===== config.mk =====
export PLATFORM = asap7
export DESIGN_NAME = wb_port_arbiter
export DESIGN_NICKNAME = d
export VERILOG_FILES = /design/src/rtl/wb_port_arbiter.sv
export SDC_FILE = /design/constraint.sdc
export NUM_CORES = 1
export LEC_CHECK = 0
export BUFFER_PORTS_ARGS = -buffer_cell BUFx2_ASAP7_75t_R
export CAP_MARGIN = 10
export CORE_AREA = 1 1 12.7 12.9
export CORNER = WC
export CTS_CLUSTER_SIZE = 28
export DETAILED_ROUTE_END_ITERATION = 8
export DIE_AREA = 0 0 13.7 13.9
export GPL_TIMING_DRIVEN = 0
export PLACE_DENSITY = 0.67
export SYNTH_ARGS = -nofsm -noshare
export SYNTH_HDL_FRONTEND = slang
export SYNTH_SLANG_ARGS = --single-unit

===== constraint.sdc =====
# times in ps, capacitances in fF
create_clock -name clk -period 490 [get_ports clk]
set_input_delay 24.5 -clock clk [delete_from_list [all_inputs] [get_ports clk]]
set_output_delay 24.5 -clock clk [all_outputs]
set_load 5 [all_outputs]

===== src/rtl/wb_port_arbiter.sv =====
`default_nettype none
// ============================================================================
// Module   : wb_port_arbiter
// Brief    : Shares the register-file write port among NREQ writeback sources
//            (round-robin; fixed priority when WBARB_FIXED_PRIO_EN is defined).
// Revision : 1.0 - initial release
// ============================================================================
module wb_port_arbiter #(
  parameter int NREQ  = 3,
  parameter int CNT_W = 16
) (
  input  logic                clk,
  input  logic                rstn,
  input  logic                i_hold,
  input  logic [NREQ-1:0]     i_req_valid,
  input  logic [NREQ*5-1:0]   i_req_wra,
  input  logic [NREQ*32-1:0]  i_req_wrd,
  output logic [NREQ-1:0]     o_req_ready,
  output logic                o_regWe,
  output logic [4:0]          o_WRA,
  output logic [31:0]         o_WRD,
  output logic [CNT_W-1:0]    o_contention_cnt
);

  localparam int c_IDX_W = (NREQ > 1) ? $clog2(NREQ) : 1;

  logic [4:0]         w_wra_arr [NREQ];
  logic [31:0]        w_wrd_arr [NREQ];
  logic [c_IDX_W-1:0] w_gidx;
  logic               w_found;
  logic               w_take;
  logic               w_contend;

  for (genvar g = 0; g < NREQ; g++) begin : g_unpack
    assign w_wra_arr[g] = i_req_wra[g*5 +: 5];
    assign w_wrd_arr[g] = i_req_wrd[g*32 +: 32];
  end

`ifdef WBARB_FIXED_PRIO_EN
  // Downward scan so the lowest-index valid requester is the last to win.
  always_comb begin
    w_gidx  = '0;
    w_found = 1'b0;
    for (int i = NREQ - 1; i >= 0; i--) begin
      if (i_req_valid[c_IDX_W'(i)]) begin
        w_gidx  = c_IDX_W'(i);
        w_found = 1'b1;
      end
    end
  end
`else
  logic [c_IDX_W-1:0] r_ptr;
  logic [c_IDX_W:0]   w_sum;
  logic [c_IDX_W-1:0] w_idx;

  // Scan ptr, ptr+1, ... modulo NREQ; first valid wins.
  always_comb begin
    w_gidx  = '0;
    w_found = 1'b0;
    w_sum   = '0;
    w_idx   = '0;
    for (int i = 0; i < NREQ; i++) begin
      w_sum = {1'b0, r_ptr} + (c_IDX_W+1)'(i);
      if (w_sum >= (c_IDX_W+1)'(NREQ)) begin
        w_sum = w_sum - (c_IDX_W+1)'(NREQ);
      end
      w_idx = w_sum[c_IDX_W-1:0];
      if (!w_found && i_req_valid[w_idx]) begin
        w_gidx  = w_idx;
        w_found = 1'b1;
      end
    end
  end

  always_ff @(posedge clk or negedge rstn) begin
    if (!rstn) begin
      r_ptr <= '0;
    end else if (w_take) begin
      r_ptr <= (w_gidx == c_IDX_W'(NREQ - 1)) ? '0 : w_gidx + c_IDX_W'(1);
    end
  end
`endif

  // Ready is forced low during reset so no pending request is consumed.
  always_comb begin
    o_req_ready = '0;
    if (rstn && !i_hold && w_found) begin
      o_req_ready[w_gidx] = 1'b1;
    end
  end

  assign w_take    = |o_req_ready;
  assign w_contend = !i_hold && ($countones(i_req_valid) >= 2);

  always_ff @(posedge clk or negedge rstn) begin
    if (!rstn) begin
      o_regWe <= 1'b0;
      o_WRA   <= '0;
      o_WRD   <= '0;
    end else if (w_take) begin
      o_WRA   <= w_wra_arr[w_gidx];
      o_WRD   <= w_wrd_arr[w_gidx];
      o_regWe <= |w_wra_arr[w_gidx];
    end else begin
      o_regWe <= 1'b0;
    end
  end

  always_ff @(posedge clk or negedge rstn) begin
    if (!rstn) begin
      o_contention_cnt <= '0;
    end else if (w_contend && (o_contention_cnt != {CNT_W{1'b1}})) begin
      o_contention_cnt <= o_contention_cnt + CNT_W'(1);
    end
  end

endmodule
`default_nettype wire

# [Word level (Yosys, flattened, before mapping)]
# Index checks and enable logic that the tools add are counted.
[classes] n_eq_ne=2 n_bitwise=1 reduce_logical=12 n_lt_le_gt_ge=10 mux=26 addsub=9
[ops] op="32-bit binary-select mux with 2-bit select" count=1
[ops] op="32-bit two-way mux" count=2
[ops] op="16-bit by 1-bit adder with 16-bit output, second input constant" count=1
[ops] op="16-bit inequality test, second input constant" count=1
[ops] op="2-bit two-way mux" count=7
[ops] op="2-bit by 3-bit less-than comparator with 1-bit output, second input constant" count=4
[ops] op="5-bit binary-select mux with 2-bit select" count=1
[ops] op="5-bit two-way mux" count=2
[ops] op="3-bit by 2-bit greater-or-equal comparator with 1-bit output, second input constant" count=3
[ops] op="1-bit two-way mux" count=8
[ops] op="1-bit logical AND" count=7
[ops] op="1-bit binary-select mux with 2-bit select" count=3
[ops] op="2-bit subtractor, second input constant" count=3
[ops] op="5-bit OR reduction" count=1
[ops] op="2-bit by 1-bit adder with 3-bit output" count=1
[ops] op="2-bit by 1-bit adder with 3-bit output, second input constant" count=1
[ops] op="2-bit by 2-bit adder with 3-bit output, second input constant" count=1
[ops] op="3-bit greater-or-equal comparator, second input constant" count=1
[ops] op="1-bit zero test" count=3
[ops] op="3-bit two-way mux" count=1
[ops] op="2-bit NOT with 3-bit output" count=1
[ops] op="3-bit OR reduction" count=1
[ops] op="1-bit by 1-bit adder with 2-bit output" count=1
[ops] op="2-bit by 1-bit adder with 2-bit output, second input constant" count=1
[ops] op="4 further kinds" count=4
[totals] out_inout_bits=57 reg_bits=56 elab_cells=65 inputBits=117

# [Depth between registers and ports, before layout]
# Gate-level depths: netlist of run 1.
[logic_depth] depth_word=18 depth_mapped=7 mapped_depth_nobuf=6

# [Least setup slack after synthesis of run 1]
# No wires, ideal clock.
[synth_timing] kind="register to register" start="register o_contention_cnt[8]" end="register o_contention_cnt[15]" arrival_time_ps=409.8 setup_ps=38.3 period_less_slack_ps=448.2 setup_slack_ps=41.8 t_required_ps=451.7 stages_incl_launch_ff=7 path_cell_list="DFFASRHQNx1 OR4x1 OR4x1 OR3x1 OR2x2 OR3x1 NAND2x1"
[synth_between] elab_chain_cells=2 elab_cells_between_ends=3 classes_between="add/sub: 1; eq/ne: 1; reduce/logical: 1"
[synth_rtl] item="start, declared" line="22" source="output logic [CNT_W-1:0] o_contention_cnt"
[synth_rtl] item="start signal, assigned" line="113" source="o_contention_cnt <= o_contention_cnt + CNT_W'(1);"
[synth_rtl] item="branches (longest 2 deep; another with 16-bit by 1-bit adder with 16-bit output)"
# Several ways; the timed one is not identified.
# A chain may end at the register's enable or synchronous reset.

# [Worst setup path after layout of run 1]
[layout_timing] start="register r_ptr[0]" end="output o_req_ready[2]"
[layout_between] elab_chain_cells=16 elab_cells_between_ends=34 classes_between="add/sub: 5; order compare: 5; mux: 18; reduce/logical: 6"
[layout_rtl] item="start, declared" line="52" source="logic [c_IDX_W-1:0] r_ptr;"
[layout_rtl] item="start signal, assigned" line="79" source="r_ptr <= (w_gidx == c_IDX_W'(NREQ - 1)) ? '0 : w_gidx + c_IDX_W'(1);"
[layout_rtl] item="branches (longest 15 deep; another with 2-bit by 1-bit adder with 3-bit output)"
[layout_rtl] item="3-bit two-way mux (*)" line="87" source="if (rstn && !i_hold && w_found) begin"
[layout_rtl] item="end, declared" line="18" source="output logic [NREQ-1:0] o_req_ready,"
# Mark *: on every way between the ends. The select of a mux whose other input is x is not followed.

==> reports/summary.md, run 1 <==
The final-report hold violation count is 0. For this block, wires on M2 add up to 462 um. By instance count, the leading cell after synthesis is INVx1. The share of post-route cells with drive strength above 1 was 0.6046.

Setup violations remaining at the end of the flow were counted as 0. Dividing the detail-routed wire length by the instance count gives 1.746 um. Counting the fill cells in the layout gives 722. Share of the synthesized area in compound gates (AO/OA/AOI/OAI): 0.2661.

The clock period could shrink to 483.2 ps. The synthesized netlist occupies a cell area of 46.79 um2. Registers take 21.23 um2.

The run gives 0.08101 as the global-route total usage across every layer. Wire segments on M3 add up to 568 um in the final route. Timing would allow up to 2.070 GHz. Each instance of the synthesized netlist takes up on average 0.1426 um2.

By area the synthesized netlist is led by DFFASRHQNx1 45%, AO222x2 12%, AND2x2 8.4%. The clock tree buffer depth is 2. In the final layout, the multi-input gates occupy 21.46 um2. The clock tree skew after final layout is 5.786 ps, and the post-synthesis share of cell area spent on full adders, half adders and majority gates is 0.002805.

The worst setup path is captured at an output pin. The sequential power share was 0.357; the worst path required time was 466 ps. The worst setup path is launched from a flop.

The xor-xnor portion of the synthesized cell area works out to 0.03459. Across the VDD grid, the largest voltage drop is 1.637 mV. Setup repair after global routing could not meet its margin everywhere. The die covers 190.4 um2.

The cell count after synthesis came out at 328. The effective utilization at floorplan was 0.3455; the power density normalized to cell area was 5278 nW/um2. The run gives 0.7460 as the worst slew margin relative to its limit.

The switching part of the total was 0.3900. Of all nets on the critical path, the largest fanout is 10. The setup check on the worst reg-to-reg path leaves a slack of 16 ps. The run gives 4.704 ps as the worst hold slack after final layout.

The final weighted congestion in routability-driven placement is 0.5611, and the x dimension of the die is 13.70 um. For this design the top-level I/O count stands at 174. The run gives 0 as the global route total overflow.

In this run the clock root is driven by a BUFx4. The worst register-to-register path has a depth of 6. The number of sinks driven by the clock tree is 56. Clock-pin slew was measured on the worst setup and hold paths at 42 ps.

The flow ran to the end, and the final reports show no timing, DRC or antenna violations. After floorplanning, the core was sized to cover 135.4 um2. The share of synthesized cell area in and, or, nand and nor gates was 0.1539; the slew of the pin with the lowest slew margin was 81.27 ps.

Share of Yosys cell area claimed by the top area cell type: 0.4537. The tools report the count of yosys warnings during synthesis as 1. The classification of the worst-slack hold path was in2reg.

Along the worst hold path, the cell count comes to 3. From bottom edge to top edge, the die measures 13.90 um. Using the TritonRoute via totals, the vias-per-cell ratio works out to 5.940. The internal portion of the total power is 231.4 uW. The later pin in the worst-skew pair is clocked with a latency of 85 ps. The tools report the count of TritonRoute iterations in the first routing pass as 3. Total of max-cap violations: 0. The routed length on M4 was 150 um; the part of the Yosys area used for sequential elements was 0.4537. Compared with the post-synthesis result, the final layout area differs by 54.10%. The largest total area in the synthesized netlist belongs to DFFASRHQNx1. The clock network fraction of total power is 0.117, and the initial detailed-routing violation count is 127.

The worst setup path is of the reg2out kind. The maximum number of pins on one net before global-route repair is 30. Number of distinct library cells after synthesis: 30. TritonCTS built the clock tree. Buffers inserted during clock tree synthesis total 5. Counting tap cells, the placed design contains a total of 644 instances.

The dominant synthesized flop cell is DFFASRHQNx1. The tools report the via count of the first global-routing pass as 4326. The count of buffers added on input and output ports is 173. The tools report the net count reported at finish as 769.

Ranked by instance count, the synthesized netlist is headed by 64 x INVx1, 56 x DFFASRHQNx1, 45 x AND2x2, 40 x AO21x1, 32 x AO222x2. For the site row count, the log shows 43. The logs give 736 for the final cell count without fillers and 0.526 for the share of total power in combinational logic. By area, the combinational part of the netlist is dominated by compound AO/OA/AOI/OAI gates. The H-tree was split into 2 levels.

The number of antenna diodes is 0, and the detailed-route via count is 4372. The residual DRC count is 0, and the post-synthesis register bit count is 56. Detailed placement ended at an HPWL of 1005 um.

The share of the clock period used by the worst path came out at 0.9861. The aggregate routed wire length was 1285 um; the global-route wire length before repair was 2013 um. The share of synthesized registers carrying an async set or reset is 1.000. The detail route stage leaves a number of antenna-violating nets equal to 0. Summed over all nets, the switching power comes to 148.4 uW. The logs give 0 for the final number of max-transition violations and 459 ps for the arrival time at the worst endpoint. The analysis attributes to cell leakage a power of 0.7442 uW.
==> critical path, cell delays in order, from the launching register on <==
cell and delay (ps):
DFFASRHQNx1 108, BUFx2 42, OR3x1 64, AOI21x1 29, AND2x4 41, BUFx3 44
BUFx3 44
==> final timing paths <==
check,startpoint,endpoint
max reg2reg,o_contention_cnt[7],o_contention_cnt[15]
min reg2reg,o_WRA[2],o_WRA[2]
max in group asynchronous,rstn,o_WRD[10]
max,r_ptr[0],o_req_ready[2]
min,i_req_wrd[14],o_WRD[14]
min in group asynchronous,rstn,o_contention_cnt[14]
==> flip-flops by register name, indices dropped and copies added, names as in the netlist <==
| name | flops |
|---|---|
| o_WRA | 5 |
| o_WRD | 32 |
| r_ptr | 2 |
| o_contention_cnt | 16 |
| o_regWe | 1 |
==> metrics by stage <==
stage	setup slack, ps	TNS [ps]	total power (uW)	util	area [um2]
after floorplan	41.83	0	271.8	-	49.19
after global placement	-71.00	-2107	324.3	0.4749	64.31
after detailed placement	18.73	0	327.1	0.4798	64.97
after CTS	-5.596	-5.596	380.8	0.5253	71.14
after global routing	-7.136	-7.136	395.5	0.5324	72.10
final	6.825	0	380.5	0.5324	72.10
==> what timing repair did <==
action | CTS | global route
cloned | 0 | 0
endpoints found under the hold margin | 91 | 5
setup buffers | 4 | 7
gates resized for setup | 6 | 1
pin swaps | 1 | 1
hold buffers | 71 | 5
setup endpoints to repair | 3 | 4
==> placed cells by master (no fill, tap or decap), drive strengths merged, types with 8 or more instances in the layout <==
cell and count:
OR3 11, BUF 285, XNOR2 10, NAND2 8, OA21 9, AND2 45, AO21 40, AO222 32
INV 64, TIEHI 56, DFFASRHQN 56
==> power groups by stage <==
stage | Sequential, uW | Clock, uW | Combinational, uW
2_1_floorplan | 137 | 0 | 135
3_3_place_gp | 139 | 0 | 186
3_5_place_dp | 139 | 0 | 188
4_1_cts | 136 | 46.3 | 199
5_1_grt | 137 | 49.3 | 209
6_report | 136 | 44.5 | 200
==> routing by layer <==
metal | up-vias | part of all wire | GRT usage
M1 | 1721 | - | -
M2 | 2246 | 0.36 | 0.1654
M3 | 310 | 0.44 | 0.1546
M4 | 93 | 0.12 | 0.03734
M5 | 2 | 0.081 | 0.04302
M6 | 0 | 0 | 0
M7 | - | 0 | 0
==> cell type report <==
type | instances | area share
sequential | 56 | 0.2944
multi-input combinational | 189 | 0.2977
tie | 56 | 0.03397
inverter | 64 | 0.03883
timing repair buffer | 262 | 0.2736
buffer | 18 | 0.01962
tap | 86 | 0.03478
clock buffer | 5 | 0.007078
==> cells by family after synthesis <==
| kind of cell | count (synthesis) |
|---|---|
| flops | 56 |
| buf+inv | 82 |
| fa+ha+maj | 1 |
| simple gates | 80 |
| xor+xnor | 10 |
| other cells | 1 |
| compound gates | 98 |
No activity file was read; power rests on OpenSTA's default activity.
==> run 2: changes to the inputs <==
==> config.mk (replaced) <==
export PLATFORM = asap7
export DESIGN_NAME = wb_port_arbiter
export DESIGN_NICKNAME = d
export VERILOG_FILES = /design/src/rtl/wb_port_arbiter.sv
export SDC_FILE = /design/constraint.sdc
export NUM_CORES = 1
export LEC_CHECK = 0
export CAP_MARGIN = 10
export CORE_AREA = 1 1 9.8 10
export CORNER = WC
export CTS_CLUSTER_SIZE = 28
export DETAILED_ROUTE_END_ITERATION = 8
export DIE_AREA = 0 0 10.8 11
export DONT_BUFFER_PORTS = 1
export GPL_TIMING_DRIVEN = 0
export PLACE_DENSITY = 0.83
export SYNTH_ARGS = -nofsm -noshare
export SYNTH_HDL_FRONTEND = slang
export SYNTH_SLANG_ARGS = --single-unit
==> reports/summary.md, run 2 (synthesis results as in run 1) <==
The tools report the final-report hold violation count as 0. The floorplan step defined a core boundary enclosing 77.94 um2. Summing all multi-input logic gate instances after layout gives 21.48 um2. The tools report the final number of max-transition violations as 0.

The total of max-cap violations is 0. Clock tree synthesis selected as its root buffer the cell BUFx2. The clock passes through at most 2 buffers. The run gives 114 as the initial detailed-routing violation count. The detailed-route via count was 4269; the number of buffer and inverter stages on the critical path was 3. The highest-delay cell along the critical path was DFFASRHQNx1. VDD sags by at most 1.841 mV.

At the worst endpoint, the required time is 577 ps. Among cell families on the critical path, the largest total delay comes from compound AO/OA/AOI/OAI gates. The tools report the worst setup margin as 3.015 ps. Clock latency on the worst-skew pair, taken at its later pin, is 87 ps.

The total placed instance area is 51.12 um2. The worst setup path is of the reg2reg kind. The sequential cells in the finished layout cover a total of 21.23 um2. In this run the remaining antenna-violating nets after routing total 0. STA puts the critical path data arrival time at 574 ps. The largest stage delay on the critical path is 123 ps, and the area growth from synthesis to final layout is 35.28%. The floorplan has 33 rows. After routing the design area is 63.29 um2. Summed over all nets, the half-perimeter wirelength after detailed placement is 846.2 um. The x dimension of the die is 10.80 um, and the global route total overflow is 0. The global-route wire length before repair was 1878 um; the routed length per placed instance was 2.245 um. The time the final worst path needs with I/O delays and setup is 487.0 ps. For this design the static power due to leakage is 0.6233 uW. The share of the clock period used by the worst path came out at 0.9938. Input and output buffers added on the ports amount to 0. TritonCTS built the clock tree. The flow ran to the end, and the final reports show no timing, DRC or antenna violations. Entering global routing, the biggest net connects 57 pins.

For the global-route total usage across every layer, the log shows 0.1252. The library cell used most frequently in the layout, excluding fill and tap cells, is BUFx2. The final cell count without fillers is 609, and the final total negative setup slack is 0 ps.

Highest net fanout along the worst path: 10. The tree built by TritonCTS fans out to 56 sinks. The area of the die is 118.8 um2, and the clock tree skew after final layout is 11.40 ps. Counting tap cells, the placed design contains a total of 449 instances.

The number of clock buffers added by TritonCTS is 5. The via count of the first global-routing pass is 3924. CTS built an H-tree with a depth of 2. The worst slew margin relative to its limit was 0.6497; the overall die height was 11 um. For the core occupancy in the finished layout, the log shows 0.8120. The largest registers in the layout are o_WRD x32, o_contention_cnt x16, o_WRA x5. The share of post-route cells with drive strength above 1 was 0.5285. After the last flow step, the layout net total stands at 660.

During I/O placement, the number of pins put on the boundary was 174. The type of origin of the critical path was a flop. The number of antenna diodes was 0; the final weighted congestion in routability-driven placement was 0.5615. The effective utilization at floorplan was 0.6003; the power density normalized to cell area was 5791 nW/um2.

The sort of element at the end of the critical path is a flop. The clock-pin slew on the worst setup and hold paths came out at 75 ps. The count of TritonRoute iterations in the first routing pass is 4, and the number of vias per cell is 7.010. The aggregate routed wire length came out at 1367 um. Derived from the worst setup path, the maximum achievable clock frequency is 2.053 GHz.

The signal on the critical path passes through AO21x1, AO221x1, BUFx2, BUFx3, AO21x1, AO222x2, BUFx2. Setup violations remaining at the end of the flow were counted as 0. After filler insertion, the fill cell instance count of the layout stands at 345. Leaving out fill and tap cells, the most frequent cells in the layout are 170 x BUFx2, 64 x INVx1, 56 x DFFASRHQNx1, 56 x TIEHIx1, 44 x AND2x2.

The slew of the pin with the lowest slew margin was 112.1 ps. Before CTS, the worst setup slack after placement is 19.91 ps. In this run the worst hold path is classified as in2async.

In the routed design, unresolved DRC markers number 0. The register with the most flip-flops in the layout has 32 of them. More flip-flops sit in one register than any other, and that register is o_WRD.
run 2: report_power, final:
part           internal [uW]  switching (uW)  leakage [uW]
Sequential               123            13.9         0.130
Clock                   16.5            30.3       0.00990
Combinational           78.2             104         0.484
run 2: layout make-up:
class	instances	area share
plain buffers	18	0.02211
clock buffers	7	0.01014
inverters	64	0.04423
multi-input cells	189	0.3393
flip-flops and latches	56	0.3354
well taps	66	0.03041
tie cells	56	0.03870
repair buffers	153	0.1797
run 2: tightest hold or removal path: stages:
cell and delay [ps]:
BUFx2 28, BUFx8 35, BUFx8 60
run 2: worst paths after layout:
path	start	to	slack, ps	cells after the start
max	r_ptr[0]	o_WRD[31]	3	7
max in group asynchronous	rstn	o_WRD[6]	433	3
min in group clk	i_hold	o_contention_cnt[12]	5	5
max reg2reg	r_ptr[0]	o_WRD[31]	3	7
min	rstn	o_WRD[16]	3	3
min reg2reg	o_contention_cnt[15]	o_contention_cnt[15]	84	1
run 2: per-stage QoR:
step	hold slack, ps	total power, uW
after global routing	-0.2995	376.4
final	3.052	366.5
after detailed placement	-2.748	284.4
after floorplan	-3.748	271.8
after CTS	-9.158	355.6
after global placement	-2.442	282.1
run 2: per-layer routing:
metal,GRT usage,routed length [um],vias to the layer above
M1,-,-,1506
M2,0.2328,358,2190
M3,0.2527,670,460
M4,0.06340,213,111
M5,0.06858,125,2
M6,0,0,0
M7,0,0,-
run 2: timing repair:
| item | CTS | global route |
|---|---|---|
| hold buffers | 101 | 46 |
| hold endpoints to repair | 97 | 31 |
| setup endpoints to repair | 3 | 23 |
| setup buffers | 2 | 4 |
==> run 3: changes to the inputs <==
--- a/config.mk
+++ b/config.mk
@@ -6,14 +6,14 @@
 export NUM_CORES = 1
 export LEC_CHECK = 0
 export CAP_MARGIN = 10
-export CORE_AREA = 1 1 9.8 10
+export CORE_AREA = 1 1 10.4 10.6
 export CORNER = WC
 export CTS_CLUSTER_SIZE = 28
 export DETAILED_ROUTE_END_ITERATION = 8
-export DIE_AREA = 0 0 10.8 11
+export DIE_AREA = 0 0 11.4 11.6
 export DONT_BUFFER_PORTS = 1
 export GPL_TIMING_DRIVEN = 0
-export PLACE_DENSITY = 0.83
+export PLACE_DENSITY = 0.75
 export SYNTH_ARGS = -nofsm -noshare
 export SYNTH_HDL_FRONTEND = slang
 export SYNTH_SLANG_ARGS = --single-unit
==> reports/summary.md, run 3 (synthesis results as in run 1) <==
The first global-routing pass estimated 1785 um of wire. The number of buffer and inverter stages on the critical path was 0. Once layout is done, the placed cells without fillers occupy 64.18 um2. The worst setup path is of the reg2reg kind.

Traced cell by cell, the critical path runs through OR4x1, OR4x1, OR3x1, OR2x2, OR3x1, NAND2x1. The number of I/O port buffers is 0, and the aggregate routed wire length is 1262 um. The floorplan step defined a die boundary enclosing 132.2 um2. The worst slack at placement is 19.50 ps. VDD sags by at most 1.891 mV. The final setup violation count is 0. The worst setup path is launched from a flop.

At the end of routability-driven placement, the weighted congestion stood at 0.5510. The run gives 0 as the residual DRC count. On the critical path, the stage with the largest delay is an instance of DFFASRHQNx1. The floorplan step set the die height to 11.60 um. The routed design could run at a clock period as short as 481.3 ps. In the layout the commonest cells are 182 x BUFx2, 64 x INVx1, 56 x DFFASRHQNx1, 56 x TIEHIx1, 44 x AND2x2. The clock passes through at most 2 buffers. Hold timing on the final database bottoms out at a slack of 11.77 ps. The number of clock buffers added by TritonCTS is 5.

The first detailed-routing pass ran for 4 iterations. After detailed placement, the total cell area comes to 51.23 um2. The HPWL after detailed placement is 840 um.

The total power is 366.6 uW, and the worst setup margin is 8.718 ps. Across the routed clock network, the largest skew measured is 9.827 ps. The effective utilization at floorplan was 0.5300. During I/O placement, the number of pins put on the boundary was 174. The number of vias per cell works out to 6.654. After detailed routing, the average wire length per cell comes to 2.022 um. The tools report the worst slew margin relative to its limit as 0.6430.

The logs give 0 for the final number of max-transition violations and 0 for the number of antenna diodes. The sort of element at the end of the critical path was a flop. Timing would allow up to 2.078 GHz. The logs give 88.28 um2 for the area of the placeable core and 56 for the number of sinks driven by the clock tree. More flip-flops sit in one register than any other, and that register is o_WRD.

For this design the ratio of total power to cell area is 5711 nW/um2. Global route total overflow: 0. The via count of the first global-routing pass is 3855. The library cell used most frequently in the layout, excluding fill and tap cells, is BUFx2. The cell class contributing the biggest share of worst-path delay is simple AND/OR/NAND/NOR gates. Compared with the post-synthesis result, the final layout area differs by 37.18%. In the final timing run, aggregate negative setup slack is 0 ps.

Of all nets on the critical path, the largest fanout is 5. The largest registers in the layout are o_WRD x32, o_contention_cnt x16, o_WRA x5. The site row count was 35; the clock insertion delay at the later pin of the skew report was 87 ps.

The logs give 4152 for the detailed-route via count and 0.1034 for the global-route total usage across every layer. The count of H-tree levels built during CTS was 2; the number of flip-flops in the largest register was 32. The share of the clock period used by the worst path came out at 0.9822. In this run the remaining antenna-violating nets after routing total 0.

Clock-pin slew on the worst setup and hold paths: 73 ps. The x dimension of the die is 11.40 um. In this run the worst hold path is classified as in2reg. The tool flagged a number of max-cap violations equal to 0. For this block, the initial DRC count from the detailed router was 109. TritonCTS built the clock tree.

Share of post-route cells with drive strength above 1: 0.5379. For this design the static power due to leakage is 0.6312 uW. The net count reported at finish came out at 670. The final-report hold violation count was 0; the largest stage delay on the critical path was 130 ps.

Clock tree synthesis selected as its root buffer the cell BUFx2. The run finished with clean final reports. Data on the critical path is required at its endpoint by 548 ps. For the pin with the worst max-slew slack, the measured transition is 114.2 ps. The maximum number of pins on one net before global-route repair is 57, and the arrival time at the worst endpoint is 539 ps.
[run 3: through the flow]
step / util / cells
2_1_floorplan: - / 383
3_3_place_gp: 0.5803 / 453
3_5_place_dp: 0.5803 / 453
4_1_cts: 0.6768 / 565
5_1_grt: 0.7270 / 624
6_report: 0.7270 / 624
[run 3: repair_timing]
| action | CTS | global route |
|---|---|---|
| setup endpoints to repair | 3 | 20 |
| setup buffers | 3 | 1 |
| hold endpoints to repair | 99 | 48 |
| pin swaps | 0 | 1 |
| cloned | 0 | 0 |
| hold buffers | 101 | 58 |
[run 3: final timing paths]
check / from / slack [ps] / cells past startpoint / end
min in group asynchronous: rstn / 24 / 4 / o_WRD[8]
worst min register to register: o_contention_cnt[15] / 85 / 1 / o_contention_cnt[15]
worst max register to register: o_contention_cnt[7] / 9 / 6 / o_contention_cnt[15]
max in group asynchronous: rstn / 415 / 4 / o_WRA[3]
worst max-delay path: o_contention_cnt[7] / 9 / 6 / o_contention_cnt[15]
worst min-delay path: i_hold / 12 / 5 / o_contention_cnt[1]
[run 3: final cells by class]
class,count,area [um2]
timing repair buffer,163,12.09
clock buffer,7,0.6415
clock inverter,1,0.07290
multi-input combinational,189,21.48
sequential,56,21.23
fill,414,24.10
buffer,18,1.385
tie,56,2.449
tap,70,2.041
inverter,64,2.799
[run 3: routing by layer]
layer / wire [um] / vias up / GRT usage
M1: - / 1526 / -
M7: 0 / - / 0
M5: 116 / 0 / 0.05234
M2: 360 / 2108 / 0.2010
M6: 0 / 0 / 0
M3: 595 / 407 / 0.2071
M4: 190 / 111 / 0.04936
[run 3: worst reg2reg max path: cells and delay by family (launching register included)]
kind,cells,stage delay (ps)
flops,1,130
simple gates,6,322
[run 3: where the power goes]
group / switching, uW / total (uW) / internal (uW)
combinational: 102 / 182 / 78.9
clock: 31.5 / 48.8 / 17.3
sequential: 13.0 / 136 / 123
